[src/rtl/bpm_beat_generator.sv]
`timescale 1ns/1ps
`default_nettype none
// ============================================================================
// Module   : bpm_beat_generator
// Purpose  : Metronome beat, accent and click generator driven by a filtered
//            beat period in clock cycles.
// Revision : 1.0 - initial release
// ============================================================================
module bpm_beat_generator #(
   parameter int STABLE_CYCLES = 64,
   parameter int CLICK_LEN     = 16,
   parameter int ACCENT_LEN    = 32,
   parameter int MIN_PERIOD    = 4
) (
   input  logic        i_clk,
   input  logic        i_reset,
   input  logic        i_enable,
   input  logic        i_restart,
   input  logic [33:0] i_trigger_value,
   input  logic [3:0]  i_beats_per_bar,
   output logic        o_beat_pulse,
   output logic        o_accent_pulse,
   output logic [3:0]  o_beat_index,
   output logic        o_click,
   output logic        o_running
);

   localparam int c_stab_w  = $clog2(STABLE_CYCLES + 1);
   localparam int c_click_w = $clog2(ACCENT_LEN + 1);
   localparam logic [c_stab_w-1:0]  c_stab_max   = c_stab_w'(STABLE_CYCLES - 1);
   localparam logic [c_stab_w-1:0]  c_stab_one   = c_stab_w'(1);
   localparam logic [33:0]          c_min_period = 34'(MIN_PERIOD);
   localparam logic [c_click_w-1:0] c_click_len  = c_click_w'(CLICK_LEN);
   localparam logic [c_click_w-1:0] c_accent_len = c_click_w'(ACCENT_LEN);
   localparam logic [c_click_w-1:0] c_click_one  = c_click_w'(1);

   typedef enum logic [1:0] {
      S_IDLE  = 2'd0,
      S_START = 2'd1,
      S_RUN   = 2'd2
   } state_t;

   state_t                r_state;
   state_t                w_next_state;
   logic [33:0]           r_candidate;
   logic [c_stab_w-1:0]   r_stable_cnt;
   logic [33:0]           r_period;
   logic [33:0]           r_count;
   logic [33:0]           w_next_count;
   logic [3:0]            r_beat_index;
   logic [3:0]            w_next_index;
   logic [3:0]            w_step_index;
   logic                  w_fire;
   logic                  w_fire_ok;
   logic                  w_accent;
   logic                  w_exit;
   logic                  w_valid;
   logic [33:0]           w_period_m1;
   logic                  r_beat_pulse;
   logic                  r_accent_pulse;
   logic [c_click_w-1:0]  r_click_cnt;
   logic                  r_click;

   // A new period is only adopted after it has held still long enough.
   always_ff @(posedge i_clk or posedge i_reset) begin
      if (i_reset) begin
         r_candidate  <= '0;
         r_stable_cnt <= '0;
         r_period     <= '0;
      end else begin
         r_candidate <= i_trigger_value;
         if (i_trigger_value != r_candidate)
            r_stable_cnt <= '0;
         else if (r_stable_cnt != c_stab_max)
            r_stable_cnt <= r_stable_cnt + c_stab_one;
         if ((r_stable_cnt == c_stab_max) && (r_candidate != r_period))
            r_period <= r_candidate;
      end
   end

   assign w_valid     = (r_period >= c_min_period);
   assign w_period_m1 = r_period - 34'd1;

   // Wrapping with >= also catches an index left stranded by a shrunk bar length.
   always_comb begin
      w_step_index = r_beat_index + 4'd1;
      if (i_beats_per_bar <= 4'd1)
         w_step_index = 4'd0;
      else if (({1'b0, r_beat_index} + 5'd1) >= {1'b0, i_beats_per_bar})
         w_step_index = 4'd0;
   end

   always_comb begin
      w_next_state = r_state;
      w_next_count = r_count;
      w_next_index = r_beat_index;
      w_fire       = 1'b0;
      w_exit       = 1'b0;
      case (r_state)
         S_IDLE: begin
            w_next_count = '0;
            w_next_index = '0;
            if (i_enable && w_valid) begin
               w_next_state = S_START;
               w_fire       = 1'b1;
            end
         end
         S_START: begin
            w_next_count = 34'd1;
            w_next_state = S_RUN;
         end
         S_RUN: begin
            if (!i_enable || !w_valid) begin
               w_next_state = S_IDLE;
               w_next_count = '0;
               w_next_index = '0;
               w_exit       = 1'b1;
            end else if (i_restart) begin
               w_next_state = S_START;
               w_next_count = '0;
               w_next_index = '0;
               w_fire       = 1'b1;
            end else if (r_count >= w_period_m1) begin
               w_next_count = '0;
               w_next_index = w_step_index;
               w_fire       = 1'b1;
            end else begin
               w_next_count = r_count + 34'd1;
            end
         end
         default: begin
            w_next_state = S_IDLE;
            w_next_count = '0;
            w_next_index = '0;
         end
      endcase
   end

   // Suppressing a fire right after a pulse keeps strobes from ever abutting.
   assign w_fire_ok = w_fire && !r_beat_pulse;
   assign w_accent  = w_fire_ok && (w_next_index == 4'd0);

   always_ff @(posedge i_clk or posedge i_reset) begin
      if (i_reset) begin
         r_state        <= S_IDLE;
         r_count        <= '0;
         r_beat_index   <= '0;
         r_beat_pulse   <= 1'b0;
         r_accent_pulse <= 1'b0;
         r_click_cnt    <= '0;
         r_click        <= 1'b0;
      end else begin
         r_state        <= w_next_state;
         r_count        <= w_next_count;
         r_beat_index   <= w_next_index;
         r_beat_pulse   <= w_fire_ok;
         r_accent_pulse <= w_accent;
         if (w_exit) begin
            r_click_cnt <= '0;
            r_click     <= 1'b0;
         end else begin
            if (w_fire_ok)
               r_click_cnt <= w_accent ? c_accent_len : c_click_len;
            else if (r_click_cnt != '0)
               r_click_cnt <= r_click_cnt - c_click_one;
            r_click <= (r_click_cnt != '0);
         end
      end
   end

   assign o_beat_pulse   = r_beat_pulse;
   assign o_accent_pulse = r_accent_pulse;
   assign o_beat_index   = r_beat_index;
   assign o_click        = r_click;
   assign o_running      = (r_state == S_RUN);

endmodule
`default_nettype wire
[config.mk]
export PLATFORM = ihp-sg13g2
export DESIGN_NAME = bpm_beat_generator
export DESIGN_NICKNAME = d
export VERILOG_FILES = /design/src/rtl/bpm_beat_generator.sv
export SDC_FILE = /design/constraint.sdc
export NUM_CORES = 1
export LEC_CHECK = 0
export ABC_AREA = 1
export BUFFER_PORTS_ARGS = -buffer_cell sg13g2_buf_1
export CAP_MARGIN = 15
export CORE_UTILIZATION = 55
export DETAILED_ROUTE_END_ITERATION = 10
export GPL_ROUTABILITY_DRIVEN = 0
export PLACE_DENSITY_LB_ADDON = 0.3
export SYNTH_ARGS = -nofsm -noshare
export SYNTH_HDL_FRONTEND = slang
export SYNTH_SLANG_ARGS = --single-unit
[constraint.sdc]
create_clock -name i_clk -period 2.6 [get_ports i_clk]
set_input_delay 0.39 -clock i_clk [delete_from_list [all_inputs] [get_ports i_clk]]
set_output_delay 0.39 -clock i_clk [all_outputs]
set_load 0.01 [all_outputs]
[ihp-sg13g2_excerpts/config.mk]
# From ihp-sg13g2/config.mk (excerpt)
# A value set with ?= is a default, which the design's own settings replace.
export DONT_USE_CELLS += \
sg13g2_lgcp_1 \
sg13g2_sighold \
sg13g2_slgcp_1 \
sg13g2_dfrbp_2
export CORE_MARGIN ?= 17.5
export PLACE_DENSITY ?= 0.65
export MIN_ROUTING_LAYER    ?= Metal2
export MAX_ROUTING_LAYER    ?= Metal5
[ihp-sg13g2_excerpts/tech.lef]
# From ihp-sg13g2/lef/sg13g2_tech.lef (excerpt)
LAYER Metal1
  TYPE ROUTING ;
  DIRECTION HORIZONTAL ;
  PITCH 0.42 ;
  WIDTH 0.16 ;
END Metal1
LAYER Metal2
  TYPE ROUTING ;
  DIRECTION VERTICAL ;
  PITCH 0.48 ;
  WIDTH 0.20 ;
END Metal2
LAYER Metal3
  TYPE ROUTING ;
  DIRECTION HORIZONTAL ;
  PITCH 0.42 ;
  WIDTH 0.20 ;
END Metal3
LAYER Metal4
  TYPE ROUTING ;
  DIRECTION VERTICAL ;
  PITCH 0.48 ;
  WIDTH 0.20 ;
END Metal4
LAYER Metal5
  TYPE ROUTING ;
  DIRECTION HORIZONTAL ;
  PITCH 0.42 ;
  WIDTH 0.20 ;
END Metal5
# From ihp-sg13g2/lef/sg13g2_stdcell.lef (excerpt)
SITE CoreSite
  CLASS CORE ;
  SIZE 0.48 BY 3.78 ;
END CoreSite
[ihp-sg13g2_excerpts/setRC.tcl]
# From ihp-sg13g2/setRC.tcl (excerpt)
# Resistance in kohm and capacitance in pF, per um of wire. Final timing uses extracted values instead.
set_layer_rc -layer Metal2 -resistance 2.53519E-03 -capacitance 1.69121E-04
set_layer_rc -layer Metal3 -resistance 1.54329E-03 -capacitance 1.82832E-04
set_layer_rc -layer Metal4 -resistance 6.31424E-04 -capacitance 1.66454E-04
set_layer_rc -layer Metal5 -resistance 6.84051E-04 -capacitance 8.57431E-05
set_wire_rc -signal -resistance 2.07259E-03 -capacitance 1.73072E-04
set_wire_rc -clock -resistance 2.48603E-03 -capacitance 1.44812E-04
[ihp-sg13g2_excerpts/cells.lib]
/* Excerpt of the cell library that the flow read, with its values unchanged. It holds, for a
   selection of cell families, the type with the most instances after synthesis. It also covers part
   of the worst setup path after synthesis. Delay tables are given for some arcs of that path, cut
   to the rows and columns near its slews and loads. Other cells, attributes and tables are omitted.
   */
/* ihp-sg13g2/lib/sg13g2_stdcell_typ_1p20V_25C.lib */
library (sg13g2_stdcell_typ_1p20V_25C) {
  delay_model : table_lookup;
  capacitive_load_unit (1,pf);
  leakage_power_unit : "1pW";
  time_unit : "1ns";
  voltage_unit : "1V";
  nom_temperature : 25;
  nom_voltage : 1.2;
  operating_conditions (sg13g2_stdcell_typ_1p20V_25C) {
    process : 1;
    temperature : 25;
    voltage : 1.2;
  }
  lu_table_template (TIMING_DELAY_7x7ds1) {
    variable_1 : input_net_transition;
    variable_2 : total_output_net_capacitance;
  }
  cell (sg13g2_buf_4) {
    area : 14.5152;
    pin (X) {
      direction : "output";
      function : "A";
      timing () {
        related_pin : "A";
        timing_sense : positive_unate;
        timing_type : combinational;
        cell_rise (TIMING_DELAY_7x7ds1) {
          index_1 ("0.0186, 0.0966");
          index_2 ("0.001, 0.0936");
          values ( \
            "0.0708627, 0.146472", \
            "0.112562, 0.189354" \
          );
        }
      }
    }
    pin (A) {
      direction : "input";
      capacitance : 0.00370215;
    }
  }
  cell (sg13g2_dfrbpq_1) {
    area : 48.9888;
    cell_leakage_power : 510.516;
    pin (Q) {
      direction : "output";
      function : "IQ";
    }
    pin (CLK) {
      direction : "input";
      capacitance : 0.00276968;
    }
    pin (D) {
      direction : "input";
      capacitance : 0.00141962;
    }
    pin (RESET_B) {
      direction : "input";
      capacitance : 0.00508666;
    }
    ff (IQ,IQN) {
      clear : "RESET_B'";
      clocked_on : "CLK";
      next_state : "D";
    }
  }
  cell (sg13g2_inv_1) {
    area : 5.4432;
    cell_leakage_power : 63.0032;
    pin (Y) {
      direction : "output";
      function : "!(A)";
      timing () {
        related_pin : "A";
        timing_sense : negative_unate;
        timing_type : combinational;
        cell_fall (TIMING_DELAY_7x7ds1) {
          index_1 ("0.0186, 0.0966");
          index_2 ("0.001, 0.0234");
          values ( \
            "0.0198838, 0.0721482", \
            "0.0396842, 0.11785" \
          );
        }
      }
    }
    pin (A) {
      direction : "input";
      capacitance : 0.00286745;
    }
  }
  cell (sg13g2_nand2_1) {
    area : 7.2576;
    cell_leakage_power : 81.2456;
    pin (Y) {
      direction : "output";
      function : "!(A*B)";
      timing () {
        related_pin : "A";
        timing_sense : negative_unate;
        timing_type : combinational;
        cell_rise (TIMING_DELAY_7x7ds1) {
          index_1 ("0.0186, 0.0966");
          index_2 ("0.001, 0.0234");
          values ( \
            "0.022718, 0.0868603", \
            "0.0437056, 0.129513" \
          );
        }
      }
    }
    pin (A) {
      direction : "input";
      capacitance : 0.00288593;
    }
    pin (B) {
      direction : "input";
      capacitance : 0.00297812;
    }
  }
  cell (sg13g2_nor2_1) {
    area : 7.2576;
    cell_leakage_power : 82.9235;
    pin (Y) {
      direction : "output";
      function : "!(A+B)";
      timing () {
        related_pin : "A";
        timing_sense : negative_unate;
        timing_type : combinational;
        cell_rise (TIMING_DELAY_7x7ds1) {
          index_1 ("0.0186, 0.0966");
          index_2 ("0.001, 0.0234, 0.039");
          values ( \
            "0.0419479, 0.172917, 0.262696", \
            "0.0656106, 0.20404, 0.294121" \
          );
        }
      }
    }
    pin (A) {
      direction : "input";
      capacitance : 0.00304068;
    }
    pin (B) {
      direction : "input";
      capacitance : 0.00291906;
    }
  }
  cell (sg13g2_o21ai_1) {
    area : 9.072;
    cell_leakage_power : 126.64;
    pin (Y) {
      direction : "output";
      function : "!((A1+A2)*B1)";
    }
    pin (A1) {
      direction : "input";
      capacitance : 0.00337155;
    }
    pin (A2) {
      direction : "input";
      capacitance : 0.0033406;
    }
    pin (B1) {
      direction : "input";
      capacitance : 0.00320963;
    }
  }
}
Yosys cells after proc, flatten, opt, wreduce, memory -nomap -nowiden. Index checks and enable logic that the tools add are counted.

$add $sub $neg: 6. Eq/ne operators: 8. Multiplexer cells: 28. Order comparisons: 4. Reductions and logical operators: 14.

Operators with widths (number): $mux W34 (3); $ne A34 B34 Y1 (2); $pmux W34 S2 (1); $add A34 B1 Y34 const B (1); $ge A34 B3 Y1 const B (1); $ge A34 B34 Y1 (1); $sub A34 B1 Y34 const B (1); $mux W6 (4); $mux W4 (5); $mux W7 (2); $pmux W4 S2 (1); $add A7 B1 Y7 const B (1); $eq A7 B6 Y1 const B (1); $mux W1 (7); $ne A7 B6 Y1 const B (1); $mux W2 (3); $pmux W2 S3 (1); $reduce_bool A6 Y1 (1); $sub A6 B1 Y6 const B (1); $add A4 B1 Y5 const B (1); $ge A5 B4 Y1 (1); $add A4 B1 Y4 const B (1); $le A4 B1 Y1 const B (1); $logic_and A1 B1 Y1 (4); other kinds (12) (14).

Register bits: 124. Word-level logic and storage cells: 70.

Depth between registers and ports, before layout.
Depth in word-level cells: 13. Mapped depth: 30.

Worst setup path after synthesis. OpenSTA, ideal clock, no wires.

Kind: register to register. From: reg r_period[0]. To: reg r_click_cnt[5]. Path slack: 31 ps. Stages on the path, launching flop included: 29. Setup time: 118 ps. Arrival time: 2451 ps. Data required time: 2482 ps. Path buffers: 2. Cell sequence: dfrbpq_1 nor2_1 nand2_2 nor3_2 nand3_1 buf_2 nor2b_1 nand2_2 nor2_1 inv_1 nor2_1 inv_1 nor2_1 nand2_1 xor2_1 or2_1 nand3_1 nor3_1 nand2_1 nand2_1 nand2_1 nand3_1 buf_4 nand2_1 nand2_1 nand2_1 nor2_1 nand2_1 nand2_1.

Word-level cells in the longest chain between the ends: 11. Elaborated cells between the ends (all ways): 24. Classes of those cells: add/sub (1); order compare (2); mux (14); reduce/logical (7).

RTL lines: from (decl) (RTL line 47) `logic [33:0] r_period;`; from (signal assigned) (RTL line 77) `r_period <= r_candidate;`; $sub A34 B1 Y34 (RTL line 82) `assign w_period_m1 = r_period - 34'd1;`; $ge A34 B34 Y1 (RTL line 123) `end else if (r_count >= w_period_m1) begin`; $mux W4 / $mux W1 (equally long branches) (RTL line 123); $mux W4 / $mux W1 (equally long branches) (RTL line 118) `end else if (i_restart) begin`; $mux W4 / $mux W1 (equally long branches) (RTL line 113) `if (!i_enable || !w_valid) begin`; $pmux W4 S2 / $pmux W1 S2 (equally long branches) (RTL line 99) `case (r_state)`; $logic_not A4 Y1 / $logic_and A1 B1 Y1 (equally long branches) (RTL line 141, 140); $logic_and A1 B1 Y1 (RTL line 141) `assign w_accent = w_fire_ok && (w_next_index == 4'd0);`; $mux W6 (RTL line 163) `r_click_cnt <= w_accent ? c_accent_len : c_click_len;`; $mux W6 (RTL line 162) `if (w_fire_ok)`; $mux W6 (RTL line 158) `if (w_exit) begin`; to (signal assigned) (RTL line 163); to (signal assigned) (RTL line 165) `r_click_cnt <= r_click_cnt - c_click_one;`; to (decl) (RTL line 61) `logic [c_click_w-1:0] r_click_cnt;`.

Several ways; a longest one is shown, not always the timed one. A chain may end at the register's enable or synchronous reset.

Worst setup path in the final report.
From: reg r_count[0]. To: reg r_count[29].

Word-level cells in the longest chain between the ends: 5. Elaborated cells between the ends (all ways): 6. Classes of those cells: add/sub (1); order compare (1); mux (4).

RTL lines: from (decl) (RTL line 48) `logic [33:0] r_count;`; from (signal assigned) (RTL line 154) `r_count <= w_next_count;`; $add A34 B1 Y34 / $ge A34 B34 Y1 (equally long branches) (RTL line 128, 123); $mux W34 * (RTL line 123); $mux W34 * (RTL line 118); $mux W34 * (RTL line 113); $pmux W34 S2 * (RTL line 99); net w_next_count[29] (RTL line 49) `logic [33:0] w_next_count;`.

The timed path passes the listed nets; every way through them passes the cells marked *.

Cells and area after synthesis, for the excerpt's cell types.
Instances and area: nand2_1 (number 162, total area 1175.7 um^2); dfrbpq_1 (number 124, total area 6074.6 um^2); inv_1 (number 117, total area 636.9 um^2); nor2_1 (number 84, total area 609.6 um^2); o21ai_1 (number 49, total area 444.5 um^2); buf_4 (number 1, total area 14.5 um^2); other types (29) (number 320, total area 3482.7 um^2); all cells (number 857, total area 12438.5 um^2).

Slew, load and delay along the worst setup path after synthesis. OpenSTA, ideal clock, no wires.

Kind: register to register. Clock arrival at the launching flip-flop: 0.0000 ns.

Arc by arc: dfrbpq_1 (timing arc CLK to Q, edge in and out rise to fall, input transition 0.0000 ns, fanout 4, load 0.0118 pF, cell delay 0.1717 ns); nor2_1 (timing arc A to Y, edge in and out fall to rise, input transition 0.0454 ns, fanout 5, load 0.0180 pF, cell delay 0.1516 ns); nand2_2 (timing arc B to Y, edge in and out rise to fall, input transition 0.1658 ns, fanout 5, load 0.0192 pF, cell delay 0.1205 ns); nor3_2 (timing arc C to Y, edge in and out fall to rise, input transition 0.0868 ns, fanout 6, load 0.0177 pF, cell delay 0.1442 ns); nand3_1 (timing arc A to Y, edge in and out rise to fall, input transition 0.1524 ns, fanout 1, load 0.0026 pF, cell delay 0.0925 ns); buf_2 (timing arc A to X, edge in and out fall to fall, input transition 0.0694 ns, fanout 5, load 0.0163 pF, cell delay 0.1055 ns); nor2b_1 (timing arc A to Y, edge in and out fall to rise, input transition 0.0392 ns, fanout 3, load 0.0121 pF, cell delay 0.1090 ns); nand2_2 (timing arc A to Y, edge in and out rise to fall, input transition 0.1196 ns, fanout 5, load 0.0168 pF, cell delay 0.0964 ns); nor2_1 (timing arc B to Y, edge in and out fall to rise, input transition 0.0766 ns, fanout 2, load 0.0080 pF, cell delay 0.0969 ns); inv_1 (timing arc A to Y, edge in and out rise to fall, input transition 0.0928 ns, fanout 3, load 0.0083 pF, cell delay 0.0639 ns); nor2_1 (timing arc B to Y, edge in and out fall to rise, input transition 0.0452 ns, fanout 1, load 0.0029 pF, cell delay 0.0550 ns); inv_1 (timing arc A to Y, edge in and out rise to fall, input transition 0.0482 ns, fanout 2, load 0.0057 pF, cell delay 0.0404 ns); [5 not listed]; nor3_1 (timing arc C to Y, edge in and out fall to rise, input transition 0.0758 ns, fanout 1, load 0.0031 pF, cell delay 0.0924 ns); nand2_1 (timing arc B to Y, edge in and out rise to fall, input transition 0.0870 ns, fanout 1, load 0.0028 pF, cell delay 0.0652 ns); nand2_1 (timing arc A to Y, edge in and out fall to rise, input transition 0.0364 ns, fanout 1, load 0.0029 pF, cell delay 0.0335 ns); nand2_1 (timing arc A to Y, edge in and out rise to fall, input transition 0.0270 ns, fanout 2, load 0.0083 pF, cell delay 0.0641 ns); nand3_1 (timing arc A to Y, edge in and out fall to rise, input transition 0.0688 ns, fanout 2, load 0.0068 pF, cell delay 0.0605 ns); buf_4 (timing arc A to X, edge in and out rise to rise, input transition 0.0583 ns, fanout 10, load 0.0351 pF, cell delay 0.1201 ns); nand2_1 (timing arc A to Y, edge in and out rise to fall, input transition 0.0527 ns, fanout 1, load 0.0029 pF, cell delay 0.0486 ns); nand2_1 (timing arc B to Y, edge in and out fall to rise, input transition 0.0354 ns, fanout 2, load 0.0058 pF, cell delay 0.0466 ns); nand2_1 (timing arc A to Y, edge in and out rise to fall, input transition 0.0401 ns, fanout 1, load 0.0028 pF, cell delay 0.0446 ns); nor2_1 (timing arc B to Y, edge in and out fall to rise, input transition 0.0330 ns, fanout 2, load 0.0059 pF, cell delay 0.0692 ns); nand2_1 (timing arc A to Y, edge in and out rise to fall, input transition 0.0693 ns, fanout 2, load 0.0057 pF, cell delay 0.0670 ns); nand2_1 (timing arc A to Y, edge in and out fall to rise, input transition 0.0529 ns, fanout 1, load 0.0014 pF, cell delay 0.0333 ns).

Arrival time: 2.4509 ns. Data required time: 2.4819 ns. Path slack: 0.0310 ns.

==> flow_results.xml <==
<?xml version="1.0" encoding="UTF-8"?>
<metrics>
  <group name="yosys">
    <metric name="yosysWarnings" unit="">1</metric>
    <metric name="syn_area" unit="sq mm">0.0124</metric>
    <metric name="synth-seq-cells" unit="">124</metric>
    <metric name="post_synth_num_cell_types" unit="">35</metric>
    <metric name="ys_flop_type" unit="">dfrbpq_1</metric>
    <metric name="avgSynthCellArea" unit="sq um">14.5</metric>
    <metric name="syn-instance-count" unit="">857</metric>
    <metric name="synthTopCellsByArea" unit="">dfrbpq_1 (49%), nand2_1 (9.5%), inv_1 (5.1%)</metric>
    <metric name="synth_top_cell_area_share" unit="%">48.8</metric>
    <metric name="yosys_top_cell_by_area" unit="">dfrbpq_1</metric>
    <metric name="synth-seq-area-share" unit="%">48.8</metric>
    <metric name="syn_nets" unit="">899</metric>
  </group>
  <group name="cts">
    <metric name="clkLatencyLatePin" unit="ns">0.37</metric>
    <metric name="ctsLongestPathBuffers" unit="">3</metric>
    <metric name="tritoncts" unit="">built</metric>
    <metric name="clk_root_buffer_cell" unit="">buf_8</metric>
    <metric name="cts_made_buffers" unit="">49</metric>
    <metric name="path_clk_slew" unit="ns">0.02</metric>
    <metric name="h-tree-depth" unit="">5</metric>
    <metric name="clock_sink_count" unit="">124</metric>
  </group>
  <group name="global_route">
    <metric name="global_route.usage.total" unit="%">9.16</metric>
    <metric name="antenna_found_initial" unit="">0</metric>
    <metric name="vias_in_the_first_global_route" unit="">5977</metric>
    <metric name="grt_max_degree" unit="">17</metric>
    <metric name="globalRoute.totalOverflow" unit="">0</metric>
    <metric name="first_pass_grt_wire_length" unit="mm">36.6</metric>
  </group>
  <group name="critical_path">
    <metric name="crit_path_top_delay_cell" unit="">dfrbpq_2</metric>
    <metric name="crit_path_max_fanout" unit="">3</metric>
    <metric name="critPathArrivalTime" unit="ns">2.67</metric>
    <metric name="critical_path_buf_inv_count" unit="">2</metric>
    <metric name="worst_r2r_endpoint" unit="">r_count[29]$_DFF_PP0_</metric>
    <metric name="path_depth" unit="">26</metric>
    <metric name="critPathMostFrequentCell" unit="">nor2_2</metric>
    <metric name="criticalPathCategory" unit="">reg -&gt; reg</metric>
    <metric name="worstSetupStartpointType" unit="">register</metric>
    <metric name="critPathTopFamily" unit="">simple AND/OR/NAND/NOR gates</metric>
    <metric name="worst_ep_required_time" unit="ns">2.83</metric>
    <metric name="reg2reg_slack" unit="ns">0.16</metric>
    <metric name="number_of_cells_on_the_worst_reg_to_reg_path" unit="">26</metric>
    <metric name="startpoint_of_the_lowest_slack_register_to_register_path" unit="">r_count[0]$_DFF_PP0_</metric>
    <metric name="worst_path_largest_cell_delay" unit="ns">0.20</metric>
    <metric name="end_kind" unit="">register</metric>
  </group>
  <group name="floorplanning">
    <metric name="die_width" unit="microns">185</metric>
    <metric name="floorplan.die_area" unit="sq mm">0.0344</metric>
    <metric name="y_dimension_of_the_die" unit="microns">185</metric>
    <metric name="tapcell.inserted" unit="">0</metric>
    <metric name="std_cell_rows" unit="">39</metric>
    <metric name="initial_cell_density_of_the_core" unit="%">56.3</metric>
    <metric name="boundaryPins" unit="">50</metric>
    <metric name="core_area" unit="sq mm">0.0221</metric>
  </group>
  <group name="pwr">
    <metric name="power_density" unit="mW/mm^2">348</metric>
    <metric name="clkPwrFrac" unit="%">48.3</metric>
    <metric name="swShare" unit="%">15.1</metric>
    <metric name="cell_internal_pwr" unit="mW">4.46</metric>
    <metric name="seq_power_share" unit="%">49.7</metric>
    <metric name="p_leak" unit="nW">532</metric>
    <metric name="fin_total_pwr" unit="mW">5.25</metric>
    <metric name="worst_ir_drop_vdd" unit="uV">5930</metric>
    <metric name="combPwrFrac" unit="%">2.0</metric>
    <metric name="power.net_switching" unit="mW">0.793</metric>
  </group>
  <group name="route">
    <metric name="vias" unit="">6141</metric>
    <metric name="drt_drc_violations_left" unit="">0</metric>
    <metric name="drt_first_pass_iters" unit="">4</metric>
    <metric name="avgViaCountPerCell" unit="">5.92</metric>
    <metric name="antenna_left" unit="">0</metric>
    <metric name="drt_iter0_markers" unit="">287</metric>
    <metric name="avgRoutedWirePerCell" unit="microns">22.5</metric>
    <metric name="routed_wl" unit="mm">23.3</metric>
  </group>
  <group name="sta">
    <metric name="max-slew-margin-rel" unit="%">83.0</metric>
    <metric name="max_freq" unit="GHz">0.410</metric>
    <metric name="worstMarginPinSlew" unit="ns">0.427</metric>
    <metric name="finalMaxSlewViolations" unit="">0</metric>
    <metric name="setup_repair_after_global_routing_missed_its_margin" unit="">yes</metric>
    <metric name="fin_worst_skew" unit="ns">0.0183</metric>
    <metric name="setup_tns" unit="ns">0</metric>
    <metric name="final_hold_viols" unit="">0</metric>
    <metric name="timing.final.crit_share" unit="%">93.7</metric>
    <metric name="drv_fanout" unit="">1</metric>
    <metric name="report.final.setup_viol" unit="">0</metric>
    <metric name="final_period_demand_of_the_worst_path" unit="ns">2.44</metric>
    <metric name="finalWorstSetupSlack" unit="ns">0.163</metric>
  </group>
  <group name="worst_hold_path">
    <metric name="hold_class" unit="">in -&gt; reg</metric>
    <metric name="min_to" unit="">r_candidate[27]$_DFF_PP0_</metric>
    <metric name="worstHoldPathCells" unit="">1</metric>
    <metric name="min-delay-start" unit="">i_trigger_value[27]</metric>
  </group>
  <group name="placement">
    <metric name="worst_setup_slack_post_dpl" unit="ns">0.0362</metric>
    <metric name="place.detailed.hpwl" unit="mm">18.3</metric>
    <metric name="port_buffers" unit="">49</metric>
    <metric name="placedCellCount" unit="">970</metric>
  </group>
  <group name="layout">
    <metric name="antenna_cells" unit="">0</metric>
    <metric name="final_util" unit="%">68.4</metric>
    <metric name="num-nets-final" unit="">1078</metric>
    <metric name="post_layout_nonfiller_instances" unit="">1038</metric>
    <metric name="drive_above_1_share" unit="%">12.6</metric>
    <metric name="areaGrowthSynthToFinish" unit="%">21.4</metric>
  </group>
  <group name="run">
    <metric name="drv_cap" unit="">0</metric>
  </group>
  <group name="status">
    <metric name="outcome" unit="">finished with violations</metric>
    <metric name="failed_checks" unit="">fanout limit</metric>
  </group>
</metrics>
logic make-up (layout without fill, tap and decap cells):
| kind of cell | after synthesis | after routing | synth area share [%] |
|---|---|---|---|
| and+or+nand+nor | 428 | 428 | 29.3 |
| DFF | 124 | 124 | 48.8 |
| xor gates and xnor gates | 57 | 57 | 6.65 |
| buffers and inverters | 131 | 312 | 6.05 |
| AOI/OAI and AO/OA | 115 | 115 | 8.88 |
| muxes | 2 | 2 | 0.292 |
cell usage after synthesis, types with 2 or more instances:
cell / count
nor2b_1: 11
a21oi_1: 37
and3_1: 16
inv_1: 117
nand3b_1: 5
a221oi_1: 2
dfrbpq_1: 124
nand3_1: 34
nor2_1: 84
nand4_1: 16
or2_2: 2
nor3_2: 2
xnor2_1: 32
xor2_1: 25
nor2_2: 11
nand2_1: 162
nand2_2: 10
nand2b_1: 15
nor3_1: 36
nor4_1: 10
mux2_1: 2
a22oi_1: 26
and2_1: 9
buf_1: 9
buf_2: 2
o21ai_1: 49
routing by layer:
metal / GRT usage (%) / part of all wire [%] / vias up / wire, microns
Metal1: - / - / 3260 / -
Metal2: 22.5 / 53 / 2759 / 12300
Metal3: 14.7 / 44 / 122 / 10200
Metal4: 0.222 / 3.4 / 0 / 788
Metal5: 0 / 0 / - / 0
sequential cells by signal, indices dropped and copies added, names as in the netlist:
register / flops
r_click_cnt: 6
r_state: 2
o_beat_index: 4
o_click: 1
r_count: 34
r_candidate: 34
o_beat_pulse: 1
o_accent_pulse: 1
r_period: 34
r_stable_cnt: 7
how the worst max path moves through the flow:
| stage | startpoint | endpoint | slack, ns |
|---|---|---|---|
| after floorplan | r_period[0]$_DFFE_PP0P_ | r_click_cnt[5]$_DFFE_PP0P_ | 0.03 |
| after global placement | r_period[0]$_DFFE_PP0P_ | r_click_cnt[5]$_DFFE_PP0P_ | 0.06 |
| after detailed placement | r_period[0]$_DFFE_PP0P_ | r_count[17]$_DFF_PP0_ | 0.04 |
| after CTS | r_period[0]$_DFFE_PP0P_ | r_count[17]$_DFF_PP0_ | 0.009 |
| after global routing | r_count[0]$_DFF_PP0_ | r_count[29]$_DFF_PP0_ | -0.06 |
| final | r_count[0]$_DFF_PP0_ | r_count[29]$_DFF_PP0_ | 0.16 |
layout by cell type, fill, tap and decap left out, types with 4 or more instances in the layout:
master / netlist / final
buf_8: 0 / 36
xor2_1: 25 / 25
a22oi_1: 26 / 26
nand2_2: 10 / 23
nand4_1: 16 / 16
and2_1: 9 / 8
nor2_1: 84 / 73
a21oi_1: 37 / 35
nor2_2: 11 / 22
dfrbpq_1: 124 / 120
and3_1: 16 / 16
o21ai_1: 49 / 49
buf_16: 0 / 16
nand2b_1: 15 / 15
nor3_2: 2 / 5
buf_1: 9 / 127
nand3_1: 34 / 34
nand3b_1: 5 / 5
nand2_1: 162 / 149
nor3_1: 36 / 33
nor2b_1: 11 / 10
inv_2: 1 / 4
inv_1: 117 / 117
xnor2_1: 32 / 32
buf_2: 2 / 9
nor4_1: 10 / 10
dfrbpq_2: 0 / 4
per-stage QoR:
step	area (sq um)	hold WS (ns)
global route	15100	0.0620
finish	15100	0.118
detailed placement	13300	0.289
floorplan	12400	0.264
global placement	13300	0.277
CTS	14800	0.0933
area by class of cell:
class / count / area, sq um
Multi-Input combinational cell: 602 / 5740
Timing Repair Buffer: 140 / 1090
Clock buffer: 49 / 1500
Fill cell: 1079 / 6980
Inverter: 119 / 666
Sequential cell: 124 / 6080
Clock inverter: 4 / 21.8
repair_timing:
item                       CTS  global route
gates resized for setup      0            48
setup endpoints to repair    0            46
hold endpoints to repair     0             0
hold buffers                 0             0
setup buffers                0            15
power by group through the flow:
stage          logic, mW  registers (mW)  clock network [mW]
6_report           0.106            2.61                2.53
3_3_place_gp       0.102            2.63                   0
5_1_grt            0.118            2.61                2.65
4_1_cts            0.106            2.61                2.55
2_1_floorplan     0.0606            2.62                   0
3_5_place_dp       0.104            2.63                   0
No activity file was read; power rests on OpenSTA's default activity.
